$ cat src/rtl/regfile_pkg.sv
// -----------------------------------------------------------------------------
// regfile_pkg
// Shared definitions for the register-file write port.
//   DW / AW / NREG : register data width, address width, register count
//   IDX_LAST       : last register index, where the bulk clear ends
//   state_e        : clear sequencer states (RUN, DRAIN, CLEAR)
//   wr_req_t       : one queued write request {addr, data}
//   sat_inc8       : saturating 8-bit increment used by the commit counter
// -----------------------------------------------------------------------------
package regfile_pkg;

  localparam int DW   = 16;
  localparam int AW   = 4;
  localparam int NREG = 2 ** AW;

  localparam logic [AW-1:0] IDX_LAST = {AW{1'b1}};

  typedef enum logic [1:0] {
    RUN   = 2'd0,
    DRAIN = 2'd1,
    CLEAR = 2'd2
  } state_e;

  typedef struct packed {
    logic [AW-1:0] addr;
    logic [DW-1:0] data;
  } wr_req_t;

  // Increment that sticks at 8'hFF instead of wrapping.
  function automatic logic [7:0] sat_inc8(input logic [7:0] value);
    logic [7:0] result;
    if (value == 8'hFF) begin
      result = value;
    end else begin
      result = value + 8'd1;
    end
    return result;
  endfunction

endpackage

$ cat src/rtl/regfile_wq.sv
// -----------------------------------------------------------------------------
// regfile_wq
// Synchronous first-word-fall-through FIFO of write requests.
// Ports:
//   clk, rst_n  : clock, asynchronous active-low reset (empties the queue)
//   push        : enqueue push_data (ignored when full)
//   push_data   : request to enqueue
//   pop         : dequeue the head (ignored when empty)
//   pop_data    : current head of the queue, valid while !empty
//   full, empty : occupancy flags
//   level       : number of queued requests, 0..QDEPTH
// -----------------------------------------------------------------------------
module regfile_wq
  import regfile_pkg::*;
#(
  parameter int QDEPTH = 4
) (
  input  logic                     clk,
  input  logic                     rst_n,
  input  logic                     push,
  input  wr_req_t                  push_data,
  input  logic                     pop,
  output wr_req_t                  pop_data,
  output logic                     full,
  output logic                     empty,
  output logic [$clog2(QDEPTH):0]  level
);

  localparam int PW = $clog2(QDEPTH);
  localparam int LW = PW + 1;
  localparam logic [LW-1:0] FULL_LEVEL = LW'(QDEPTH);

  wr_req_t         buf_r [QDEPTH];
  logic [PW-1:0]   wr_ptr_r;
  logic [PW-1:0]   rd_ptr_r;
  logic [LW-1:0]   level_r;
  logic            push_ok_s;
  logic            pop_ok_s;

  assign full      = (level_r == FULL_LEVEL);
  assign empty     = (level_r == {LW{1'b0}});
  assign level     = level_r;
  assign pop_data  = buf_r[rd_ptr_r];

  // Guard the pointers against overflow/underflow requests.
  assign push_ok_s = push && !full;
  assign pop_ok_s  = pop && !empty;

  // Storage, pointers and occupancy; pointers wrap naturally since QDEPTH is a power of two.
  always_ff @(posedge clk or negedge rst_n) begin
    if (!rst_n) begin
      for (int i = 0; i < QDEPTH; i++) begin
        buf_r[i] <= '0;
      end
      wr_ptr_r <= '0;
      rd_ptr_r <= '0;
      level_r  <= '0;
    end else begin
      if (push_ok_s) begin
        buf_r[wr_ptr_r] <= push_data;
        wr_ptr_r        <= wr_ptr_r + 1'b1;
      end
      if (pop_ok_s) begin
        rd_ptr_r <= rd_ptr_r + 1'b1;
      end
      case ({push_ok_s, pop_ok_s})
        2'b10:   level_r <= level_r + 1'b1;
        2'b01:   level_r <= level_r - 1'b1;
        default: level_r <= level_r;
      endcase
    end
  end

endmodule

$ cat src/rtl/regfile_write_port.sv
// -----------------------------------------------------------------------------
// regfile_write_port
// Write side of the 16 x 16-bit register file. Write requests are accepted
// over a valid/ready handshake into a small queue; one queued write commits
// into the array per cycle. A clear request drains the queue and then zeroes
// every register, one per cycle. R0 always reads zero.
// Ports:
//   clk, rst_n  : clock, asynchronous active-low reset
//   wr_valid    : write request valid
//   wr_ready    : a write can be accepted this cycle
//   wr_addr     : target register
//   wr_data     : write data
//   clr_req     : one-cycle pulse requesting a bulk clear
//   clr_busy    : clear sequence in progress (DRAIN or CLEAR)
//   n1, rd1     : asynchronous read port, rd1 = mem[n1]
//   q_level     : current queue occupancy
//   wr_count    : committed writes to R1..R15, saturating at 255
// -----------------------------------------------------------------------------
module regfile_write_port
  import regfile_pkg::*;
#(
  parameter int QDEPTH = 4
) (
  input  logic                     clk,
  input  logic                     rst_n,
  input  logic                     wr_valid,
  output logic                     wr_ready,
  input  logic [AW-1:0]            wr_addr,
  input  logic [DW-1:0]            wr_data,
  input  logic                     clr_req,
  output logic                     clr_busy,
  input  logic [AW-1:0]            n1,
  output logic [DW-1:0]            rd1,
  output logic [$clog2(QDEPTH):0]  q_level,
  output logic [7:0]               wr_count
);

  state_e                  state_r;
  logic                    clr_busy_r;
  logic [AW-1:0]           idx_r;
  logic [DW-1:0]           mem_r [NREG];
  logic [7:0]              wr_count_r;

  wr_req_t                 push_req_s;
  wr_req_t                 head_s;
  logic                    push_s;
  logic                    pop_s;
  logic                    full_s;
  logic                    empty_s;
  logic                    commit_live_s;
  logic [$clog2(QDEPTH):0] level_s;

  // Acceptance depends only on registered state, so a full queue blocks a
  // push even when a pop happens on the same edge.
  assign wr_ready   = (state_r == RUN) && !full_s;
  assign push_s     = wr_valid && wr_ready;
  assign push_req_s = '{addr: wr_addr, data: wr_data};

  // The head commits every cycle outside CLEAR; DRAIN keeps committing so
  // writes accepted before the clear land before being zeroed.
  assign pop_s         = !empty_s && (state_r != CLEAR);
  // Writes to R0 are popped but dropped.
  assign commit_live_s = pop_s && (head_s.addr != {AW{1'b0}});

  assign clr_busy = clr_busy_r;
  assign q_level  = level_s;
  assign wr_count = wr_count_r;
  assign rd1      = mem_r[n1];

  regfile_wq #(
    .QDEPTH (QDEPTH)
  ) u_wq (
    .clk       (clk),
    .rst_n     (rst_n),
    .push      (push_s),
    .push_data (push_req_s),
    .pop       (pop_s),
    .pop_data  (head_s),
    .full      (full_s),
    .empty     (empty_s),
    .level     (level_s)
  );

  // Clear sequencer: RUN -> DRAIN on clr_req, DRAIN -> CLEAR once empty, CLEAR walks idx 0..15.
  always_ff @(posedge clk or negedge rst_n) begin
    if (!rst_n) begin
      state_r    <= RUN;
      clr_busy_r <= 1'b0;
      idx_r      <= '0;
    end else begin
      case (state_r)
        RUN: begin
          if (clr_req) begin
            state_r    <= DRAIN;
            clr_busy_r <= 1'b1;
          end else begin
            state_r    <= RUN;
            clr_busy_r <= 1'b0;
          end
        end
        DRAIN: begin
          // clr_req is ignored here; empty_s is sampled before this edge's pop.
          if (empty_s) begin
            state_r <= CLEAR;
            idx_r   <= '0;
          end else begin
            state_r <= DRAIN;
          end
          clr_busy_r <= 1'b1;
        end
        CLEAR: begin
          idx_r <= idx_r + 1'b1;
          if (idx_r == IDX_LAST) begin
            state_r    <= RUN;
            clr_busy_r <= 1'b0;
          end else begin
            state_r    <= CLEAR;
            clr_busy_r <= 1'b1;
          end
        end
        default: begin
          state_r    <= RUN;
          clr_busy_r <= 1'b0;
          idx_r      <= '0;
        end
      endcase
    end
  end

  // Register array: CLEAR zeroes one entry per cycle, otherwise the queue head commits.
  always_ff @(posedge clk or negedge rst_n) begin
    if (!rst_n) begin
      for (int i = 0; i < NREG; i++) begin
        mem_r[i] <= '0;
      end
    end else if (state_r == CLEAR) begin
      mem_r[idx_r] <= '0;
    end else if (commit_live_s) begin
      mem_r[head_s.addr] <= head_s.data;
    end
  end

  // Commit counter for R1..R15; the clear sequence does not touch it.
  always_ff @(posedge clk or negedge rst_n) begin
    if (!rst_n) begin
      wr_count_r <= 8'd0;
    end else if (commit_live_s) begin
      wr_count_r <= sat_inc8(wr_count_r);
    end else begin
      wr_count_r <= wr_count_r;
    end
  end

endmodule
$ cat config.mk
export PLATFORM = ihp-sg13g2
export DESIGN_NAME = regfile_write_port
export DESIGN_NICKNAME = d
export VERILOG_FILES = /design/src/rtl/regfile_pkg.sv /design/src/rtl/regfile_wq.sv /design/src/rtl/regfile_write_port.sv
export SDC_FILE = /design/constraint.sdc
export NUM_CORES = 1
export LEC_CHECK = 0
export BUFFER_PORTS_ARGS = -buffer_cell sg13g2_buf_2
export CAP_MARGIN = 0
export CORE_ASPECT_RATIO = 0.9
export CORE_UTILIZATION = 50
export CTS_CLUSTER_SIZE = 6
export DETAILED_ROUTE_END_ITERATION = 7
export GPL_TIMING_DRIVEN = 0
export HOLD_SLACK_MARGIN = 0.02
export PLACE_DENSITY = 0.66
export SKIP_CTS_REPAIR_TIMING = 1
export SLEW_MARGIN = 20
export SYNTH_ARGS = -nofsm -noshare
export SYNTH_HDL_FRONTEND = slang
export SYNTH_SLANG_ARGS = --single-unit
$ cat constraint.sdc
create_clock -name clk -period 2.5 [get_ports clk]
set_clock_uncertainty 0.15 [all_clocks]
set_input_delay 0.625 -clock clk [delete_from_list [all_inputs] [get_ports clk]]
set_output_delay 0.625 -clock clk [all_outputs]
set_load 0.01 [all_outputs]
==> key figures, run 1 <==
Routing
  • DR WL/cell: ~40 um
  • WL Metal2: 33200 um
  • Total wire length: 64500 um
  • Routed wl Metal3: ~30000 um
  • Via Count: ~11k
  • Residual DRC: 0
  • Drt via density: roughly 7
  • TritonRoute pass-1 iters: 5
  • Detail Route Antenna Nets: 0
  • Initial DRC Count: 519
  • Metal4 Wirelength: 1120 um

Synthesis
  • Top cell type's share of synthesized area: 0.535
  • Commonest cells post-synth: dfrbpq_1 (358), mux2_1 (322), nor2b_1 (169)
  • Ys flop type: dfrbpq_1
  • Synth warnings: 1
  • Most frequent cell after synthesis: dfrbpq_1
  • Post-synth top area cell: dfrbpq_1
  • Synth unique cells: 28
  • Synth Register Bits: about 360
  • Largest cells by area after synthesis: dfrbpq_1 (54%), mux2_1 (18%), mux4_1 (12%)
  • Syn Nets: 1354
  • Sequential share of the synthesized area: 0.535
  • Syn_area_per_cell: 24.7 um^2
  • Post-Syn Area: 32800 um^2
  • Post-Synthesis Cells: 1326

CTS
  • Clock-pin transition on the worst setup and hold timing paths: 0.02 ns
  • TritonCTS Buffers: 77
  • Root buffer cell: buf_8
  • CTS tree: built
  • Skew-Pair Late Insertion Delay: 0.40 ns
  • Max Buffers Root-to-Sink: 3
  • Sink Count: 358
  • CTS H-tree depth: 4

GRT
  • First-pass GRT wire length: 96800 um
  • Global route overflow: 0
  • Initial antenna violation count: 0
  • Largest net degree at the start of global routing: 17
  • Total GRT Usage: 0.100
  • Number of global-route vias before repair: 12.5k

Setup path
  • Critical R2R Launch: u_wq.rd_ptr_r[0]
  • FF-to-FF path depth: 12
  • Critical path's largest stage delay: 0.27 ns
  • Setup crit end kind: output port
  • Worst Setup Path Type: input pin to output port
  • Startpoint type of the worst setup path: input pin
  • CP max FO: 8
  • Slowest library cell on the worst path: mux4_1
  • CP required: around 1.7 ns
  • WP data arrival: 1.67 ns
  • R2R setup slack: 0.16 ns
  • Reg-to-Reg End: mem_r[92]
  • Critical Path, Cell by Cell: buf_2 -> buf_8 -> buf_4 -> buf_8 -> mux4_1 -> mux4_1 -> buf_2

Floorplan
  • IO Count: 57
  • Site row count: 63
  • Initial Util: 0.511
  • Die area: about 85000 um^2
  • Core area: 64100 um^2
  • Die width: 305 um
  • Tapcell Cnt: 0
  • Vert. Die Dim: 278 um

Worst hold path
  • Hold path depth: 1
  • WHS Endpoint: mem_r[248]
  • Hold Crit Class: flip-flop to flip-flop
  • Min-delay src: mem_r[248]

Finish
  • Syn-to-layout area delta: 17.6%
  • Layout net count: around 1.6k
  • Share of cells above drive strength 1: 0.175
  • Final Instance Area: 38500 um^2
  • Fill count: 2983
  • Fin util: 0.601
  • # diodes: 0

Placement
  • RePlAce Congestion: 0.474
  • Port Buffer Count: 51
  • Placed instance area: 34300 um^2
  • Post-DP HPWL: between 40000 and 50000 um

Timing
  • Slew @ Worst Pin: 0.348 ns
  • Slew headroom: 0.861
  • Final setup fails: 0
  • RSZ-0062 raised after global routing: no
  • Final Hold Fails: 0
  • Max-fanout violation count: 1
  • Final period utilization: 0.978
  • Max frequency: 409 MHz
  • Min Tclk post-route: 2.44 ns
  • Fin. max-slew vios: 0

Pwr
  • Pwr Total: 25.5 mW
  • Pwr Density: 662 nW/um^2
  • Static Leak: 1950 nW
  • Max VDD drop: 8480 uV

Outcome
  • Status: finished with violations
  • Failing checks: max-fanout violations

Job
  • Max-cap violations: 0
where the power goes:
part / internal (mW) / switching (mW) / total, mW
clock network: 4.67 / 1.99 / 6.66
logic: 3.99 / 3.12 / 7.11
registers: 11.0 / 0.741 / 11.8
total: 19.7 / 5.85 / 25.5
state kept, by name, indices dropped and copies added (netlist names):
name / count
u_wq.level: 3
clr_busy: 1
u_wq.wr_ptr_r: 2
state_r: 2
u_wq.buf_r: 80
wr_count: 8
idx_r: 4
u_wq.rd_ptr_r: 2
mem_r: 256
metrics by stage:
step	TNS (ns)	hold slack [ns]	setup WS, ns	std cells
after CTS	-17.19	0.124	-0.947	1609
after global routing	0	0.130	0.00537	1615
after detailed placement	-16.24	0.117	-0.946	1527
after global placement	-997.91	0.115	-2.95	1377
final	0	0.124	0.0559	1615
after floorplan	0	0.106	0.176	1326
logic make-up (layout without fill, tap and decap cells):
| group | count (synthesis) | count (layout) | synth area share |
|---|---|---|---|
| buffers and inverters | 170 | 459 | 0.0620 |
| DFF | 358 | 358 | 0.535 |
| AOI/OAI and AO/OA | 14 | 14 | 0.00410 |
| muxes | 422 | 422 | 0.295 |
| xor gates and xnor gates | 12 | 12 | 0.00532 |
| and+or+nand+nor | 350 | 350 | 0.0988 |
final cells by class:
class                           instances  area (um^2)  area share
Buffer                                158         2110      0.0547
Clock buffer                           81         3650      0.0948
Clock inverter                          1         7.26    0.000188
Inverter                               12         65.3     0.00170
Multi-Input combinational cell        798        13200       0.343
Sequential cell                       358        17500       0.455
Timing Repair Buffer                  207         1960      0.0509
metal layers:
layer   share of wire  vias up  global-route usage
Metal2           0.51     5328               0.238
Metal4          0.017        0             0.00122
Metal3           0.47      126               0.169
Metal1              -     5634                   -
Metal5              0        -                   0
how the worst max path moves through the flow:
stage / startpoint / end / slack (ns) / cells past startpoint
after detailed placement: n1[0] / rd1[14] / -0.95 / 8
final: n1[2] / rd1[14] / 0.06 / 7
after CTS: n1[0] / rd1[14] / -0.95 / 8
after global routing: n1[0] / rd1[14] / 0.005 / 8
after floorplan: n1[0] / rd1[0] / 0.18 / 5
after global placement: rst_n / mem_r[18] / -2.95 / 1
critical path: cells and delay by family:
family   cells  cell delay [ns]
buf+inv      5             0.58
mux          2             0.46
cell usage in the layout, fill, tap and decap left out, drive strengths merged:
master and n:
a21o 2, a21oi 3, and2 97, buf 446, dfrbpq 358, inv 13
mux2 322, mux4 100, nand2 15, nand2b 7, nand3 11, nand4 13
nor2 5, nor2b 170, nor3 13, nor4 16, o21ai 9, or2 2
or3 1, xnor2 8, xor2 4
(Power assumes the default switching activity.)
==> inputs of run 2 (changes only) <==
Settings changed: PLACE_DENSITY 0.66 to 0.69.
Clock period 2.5 ns to 2.1 ns, I/O delays scaled along.
==> key figures, run 2 (synthesis results as in run 1) <==
Outcome
  • Status: finished with violations (unchanged)
  • Failing checks: max-fanout violations, negative setup slack (was max-fanout violations)

Floorplan
  • Vert. Die Dim: 278 um (unchanged)
  • Die width: 305 um (unchanged)
  • Initial Util: 0.511 (unchanged)
  • Die area: 84700 um^2 (unchanged)
  • Tapcell Cnt: 0 (unchanged)
  • Site row count: 63 (unchanged)
  • IO Count: 57 (unchanged)
  • Core area: 64100 um^2 (unchanged)

GRT
  • Largest net degree at the start of global routing: 17 (unchanged)
  • Global route overflow: 0 (unchanged)
  • Initial antenna violation count: 0 (unchanged)
  • Total GRT Usage: 0.0994 (was 0.100)
  • Metal2 Resource Use GR: 0.237 (was 0.238)
  • First-pass GRT wire length: 96300 um (was 96800 um)
  • Number of global-route vias before repair: 12.4k (was 12.5k)
  • GR Layer Usage Metal3: 0.167 (was 0.169)
  • Grt Metal4 use: 0.0000507 (was 0.00122)
  • GRT busiest layer: Metal2 (unchanged)

Setup path
  • R2R setup slack: 0.05 ns (was 0.16 ns)
  • Worst Setup Path Type: input pin to output port (unchanged)
  • Startpoint type of the worst setup path: input pin (unchanged)
  • WP data arrival: 1.57 ns (was 1.67 ns)
  • Setup crit end kind: output port (unchanged)
  • Reg-to-Reg End: mem_r[89] (was mem_r[92])
  • CP max FO: 8 (unchanged)
  • CP required: 1.42 ns (was 1.73 ns)
  • Critical R2R Launch: u_wq.rd_ptr_r[1] (was u_wq.rd_ptr_r[0])
  • FF-to-FF path depth: 12 (unchanged)

Worst hold path
  • Hold Crit Class: flip-flop to flip-flop (unchanged)
  • WHS Endpoint: mem_r[249] (was mem_r[248])
  • Min-delay src: mem_r[249] (was mem_r[248])
  • Hold path depth: 1 (unchanged)

Routing
  • Residual DRC: 0 (unchanged)
  • Drt via density: 6.91 (was 6.87)
  • Total wire length: 64900 um (was 64500 um)
  • Metal4 Wirelength: 856 um (was 1120 um)
  • Via Count: 11.3k (was 11.1k)
  • Routed wl Metal3: 30300 um (was 30200 um)
  • TritonRoute pass-1 iters: 5 (unchanged)
  • Detail Route Antenna Nets: 0 (unchanged)
  • Initial DRC Count: 521 (was 519)
  • DR WL/cell: 39.6 um (was 39.9 um)
  • WL Metal2: 33800 um (was 33200 um)

Timing
  • RSZ-0062 raised after global routing: yes (was no)
  • Min Tclk post-route: 2.25 ns
  • Slew @ Worst Pin: 0.293 ns (was 0.348 ns)
  • Final Hold Fails: 0 (unchanged)
  • Setup WS post-layout: -0.149 ns (was 0.0559 ns)
  • Final period utilization: 1.07
  • Final setup fails: 16 (was 0)
  • Slew headroom: 0.883 (was 0.861)
  • Max-fanout violation count: 1 (unchanged)
  • Min Hold Slack: 0.121 ns (was 0.124 ns)
  • Fin. max-slew vios: 0 (unchanged)
  • Max frequency: 445 MHz

Pwr
  • Pwr Density: 780 nW/um^2 (was 662 nW/um^2)
  • Static Leak: 1930 nW (was 1950 nW)
  • Max VDD drop: 14500 uV (was 8480 uV)
  • Pwr Total: 30.6 mW (was 25.5 mW)

CTS
  • CTS H-tree depth: 4 (unchanged)
  • Root buffer cell: buf_8 (unchanged)
  • Sink Count: 358 (unchanged)
  • Max Buffers Root-to-Sink: 3 (unchanged)
  • CTS tree: built (unchanged)
  • TritonCTS Buffers: 77 (unchanged)
  • Clock-pin transition on the worst setup and hold timing paths: 0.02 ns (about the same)
  • Skew-Pair Late Insertion Delay: 0.40 ns (about the same)

Finish
  • Syn-to-layout area delta: 19.5% (was 17.6%)
  • Biggest register: mem_r (unchanged)
  • Share of cells above drive strength 1: 0.193 (was 0.175)
  • Commonest non-fill, non-tap cell in the layout: dfrbpq_1 (unchanged)
  • # diodes: 0 (unchanged)
  • Max reg flops: 256 (unchanged)
  • Layout net count: 1664 (was 1640)
  • Commonest non-fill, non-tap cells in the layout: dfrbpq_1 (357), mux2_1 (322), nor2b_1 (167) (was dfrbpq_1 (358), mux2_1 (322), nor2b_1 (169), buf_1 (169), buf_2 (117))
  • Final Instance Area: 39200 um^2 (was 38500 um^2)

Job
  • Max-cap violations: 0 (unchanged)

Placement
  • Post-DP HPWL: 49600 um (was 49800 um)
  • Placed instance area: 34400 um^2 (was 34300 um^2)
  • Pre-CTS setup slack: -1.19 ns (was -0.946 ns)
  • RePlAce Congestion: 0.469 (was 0.474)
  • Port Buffer Count: 51 (unchanged)
[run 2: changes by cell type in the layout (fill, tap and decap cells not counted), sizes merged]
| cell | previous run | this run |
|---|---|---|
| buf | 446 | 470 |
[run 2: area by class of cell]
class                   instances  area [um^2]
clock inverters                 1         7.26
inverters                      12         65.3
plain buffers                 158         2280
clock buffers                  81         3650
multi-input cells             798        13200
fillers                      2925        25000
repair buffers                231         2400
flip-flops and latches        358        17500
[run 2: worst max-delay path, cell delays in order]
cell    delay, ns
buf_16       0.05
buf_16       0.06
buf_16       0.07
buf_1        0.10
buf_8        0.10
buf_16       0.09
mux4_1       0.22
mux4_1       0.24
buf_2        0.11
[run 2: layer usage]
layer / vias up / part of all wire
Metal5: - / 0
Metal4: 0 / 0.013
Metal3: 138 / 0.47
Metal2: 5495 / 0.52
Metal1: 5692 / -
[run 2: worst max-delay path by stage]
stage / startpoint / endpoint / cells past startpoint / slack, ns
final: n1[0] / rd1[6] / 9 / -0.15
after detailed placement: n1[0] / rd1[14] / 8 / -1.19
after CTS: n1[0] / rd1[14] / 8 / -1.19
after floorplan: n1[0] / rd1[0] / 5 / 0.03
after global placement: rst_n / mem_r[17] / 1 / -3.28
after global routing: n1[0] / rd1[14] / 8 / -0.19
[run 2: report_power, final]
part	internal (mW)	switching (mW)	total, mW
logic	4.87	3.77	8.65
registers	13.1	0.880	14.0
clock network	5.56	2.37	7.93
[run 2: per-stage QoR]
step / instances / TNS, ns / util
final: 1639 / -1.56 / 0.611
after global routing: 1639 / -2.99 / 0.611
after CTS: 1610 / -74.44 / 0.593
after detailed placement: 1528 / -66.45 / 0.536
after global placement: 1377 / -1112.93 / 0.519
after floorplan: 1326 / 0 / -
==> inputs of run 3 (changes only) <==
Settings changed: BUFFER_PORTS_ARGS -buffer_cell sg13g2_buf_2 to -buffer_cell sg13g2_buf_4, CORE_UTILIZATION 50 to 35, PLACE_DENSITY 0.69 to 0.5.
==> key figures, run 3 (synthesis results as in run 1) <==
Worst hold path
  • Hold Crit Class: flip-flop to flip-flop (unchanged)

Finish
  • Share of cells above drive strength 1: 0.194 (was 0.193)
  • Commonest non-fill, non-tap cell in the layout: dfrbpq_1 (unchanged)
  • Fill count: 5249 (was 2925)
  • Biggest register: mem_r (unchanged)
  • Syn-to-layout area delta: 20.4% (was 19.5%)
  • Layout net count: 1669 (was 1664)
  • # diodes: 0 (unchanged)
  • Post-Layout Cell Count: 1644 (was 1639)
  • Max reg flops: 256 (unchanged)
  • Commonest non-fill, non-tap cells in the layout: dfrbpq_1 (357), mux2_1 (322), nor2b_1 (168), buf_1 (168), mux4_1 (100) (was dfrbpq_1 (357), mux2_1 (322), nor2b_1 (167))

Timing
  • Fin. max-slew vios: 0 (unchanged)
  • Max-fanout violation count: 1 (unchanged)
  • Total Neg Setup Slack: -1.49 ns (was -1.56 ns)
  • Min Tclk post-route: 2.24 ns (was 2.25 ns)
  • Final setup fails: 16 (unchanged)
  • Final period utilization: 1.07 (about the same)
  • Slew @ Worst Pin: 0.315 ns (was 0.293 ns)
  • Slew headroom: 0.874 (was 0.883)
  • Setup WS post-layout: -0.143 ns (was -0.149 ns)
  • Max frequency: 446 MHz (was 445 MHz)
  • RSZ-0062 raised after global routing: yes (unchanged)
  • Final Hold Fails: 0 (unchanged)

Routing
  • Via Count: 11.1k (was 11.3k)
  • DR WL/cell: 42.8 um (was 39.6 um)
  • Total wire length: 70400 um (was 64900 um)
  • Initial DRC Count: 405 (was 521)
  • TritonRoute pass-1 iters: 5 (unchanged)
  • Detail Route Antenna Nets: 0 (unchanged)
  • Drt via density: 6.77 (was 6.91)
  • Residual DRC: 0 (unchanged)

GRT
  • Total GRT Usage: 0.0792 (was 0.0994)
  • Initial antenna violation count: 0 (unchanged)
  • Number of global-route vias before repair: 12.7k (was 12.4k)
  • Largest net degree at the start of global routing: 17 (unchanged)
  • First-pass GRT wire length: 103000 um (was 96300 um)
  • Global route overflow: 0 (unchanged)

Setup path
  • Slowest library cell on the worst path: mux4_1 (unchanged)
  • WP data arrival: 1.57 ns (about the same)
  • Critical path's largest stage delay: 0.27 ns (was 0.24 ns)
  • CP max FO: 8 (unchanged)
  • Critical Path, Cell by Cell: buf_16 -> buf_16 -> buf_16 -> buf_4 -> buf_16 -> mux4_1 -> mux4_1 -> buf_8 (was buf_16 -> buf_16 -> buf_16 -> buf_1 -> buf_8 -> buf_16 -> mux4_1 -> mux4_1 -> buf_2)
  • Top cell by count, worst path: buf_16 (unchanged)
  • Setup crit end kind: output port (unchanged)
  • Startpoint type of the worst setup path: input pin (unchanged)
  • Worst Setup Path Type: input pin to output port (unchanged)
  • CP required: 1.42 ns (about the same)

Job
  • Max-cap violations: 0 (unchanged)

CTS
  • Root buffer cell: buf_16 (was buf_8)
  • CTS tree: built (unchanged)
  • Skew-Pair Late Insertion Delay: 0.32 ns (was 0.40 ns)
  • Max Buffers Root-to-Sink: 3 (unchanged)
  • Sink Count: 358 (unchanged)
  • CTS H-tree depth: 4 (unchanged)
  • TritonCTS Buffers: 77 (unchanged)
  • Clock-pin transition on the worst setup and hold timing paths: 0.02 ns (about the same)

Outcome
  • Status: finished with violations (unchanged)
  • Failing checks: max-fanout violations, negative setup slack (unchanged)

Placement
  • Pre-CTS setup slack: -1.25 ns (was -1.19 ns)
  • Post-DP HPWL: 54300 um (was 49600 um)
  • # placed instances: 1530 (was 1528)
  • Port Buffer Count: 51 (unchanged)
  • RePlAce Congestion: 0.460 (was 0.469)

Floorplan
  • Vert. Die Dim: 325 um (was 278 um)
  • Die width: 358 um (was 305 um)
  • Die area: 116000 um^2 (was 84700 um^2)
  • IO Count: 57 (unchanged)
  • Site row count: 76 (was 63)
  • Initial Util: 0.354 (was 0.511)
  • Tapcell Cnt: 0 (unchanged)
  • Core area: 92500 um^2 (was 64100 um^2)

Pwr
  • Static Leak: 3660 nW (was 1930 nW)
  • Pwr Total: 30.8 mW (was 30.6 mW)
  • Pwr Density: 781 nW/um^2 (was 780 nW/um^2)
  • Max VDD drop: 6040 uV (was 14500 uV)
## run 3: cell count changes in the layout (fill, tap and decap cells not counted), sizes merged
| cell | delta |
|---|---|
| buf | +5 |
## run 3: path summary, 6_finish.rpt
path / start / end / slack, ns / cells after the start
min in group asynchronous: rst_n / mem_r[68] / 0.58 / 2
setup reg to reg: u_wq.rd_ptr_r[0] / mem_r[38] / 0.13 / 11
setup / recovery: n1[0] / rd1[14] / -0.14 / 8
hold reg to reg: mem_r[250] / mem_r[250] / 0.12 / 1
max in group asynchronous: rst_n / u_wq.buf_r[25] / 0.37 / 6
hold / removal: mem_r[250] / mem_r[250] / 0.12 / 1
## run 3: worst max-delay path: cells and delay by family
kind                   cells  cell delay (ns)
buffers and inverters      6             0.53
muxes                      2             0.51
## run 3: metrics by stage
| step | hold WS, ns | util | area [um^2] |
|---|---|---|---|
| 6_report | 0.121 | 0.426 | 39400 |
| 5_1_grt | 0.132 | 0.426 | 39400 |
| 4_1_cts | 0.123 | 0.414 | 38300 |
| 3_5_place_dp | 0.117 | 0.374 | 34600 |
| 3_3_place_gp | 0.115 | 0.362 | 33500 |
| 2_1_floorplan | 0.106 | - | 32800 |
## run 3: report_power, final
group          internal [mW]  total, mW  switching, mW
combinational           5.00       8.82           3.81
clock                   5.59       8.03           2.43
sequential              13.1       14.0          0.869
## run 3: cell type report
class / count / area (um^2) / share of cell area
plain buffers: 158 / 2240 / 0.0567
clock buffers: 81 / 3670 / 0.0932
multi-input cells: 798 / 13200 / 0.335
inverters: 12 / 67.1 / 0.00170
repair buffers: 236 / 2690 / 0.0682
clock inverters: 1 / 7.26 / 0.000184
flip-flops and latches: 358 / 17500 / 0.445
## run 3: layer usage
metal	track usage	wire, um	vias to the layer above
Metal1	-	-	5694
Metal2	0.181	36300	5339
Metal3	0.138	33300	98
Metal4	0.000504	827	4
Metal5	0	43	-
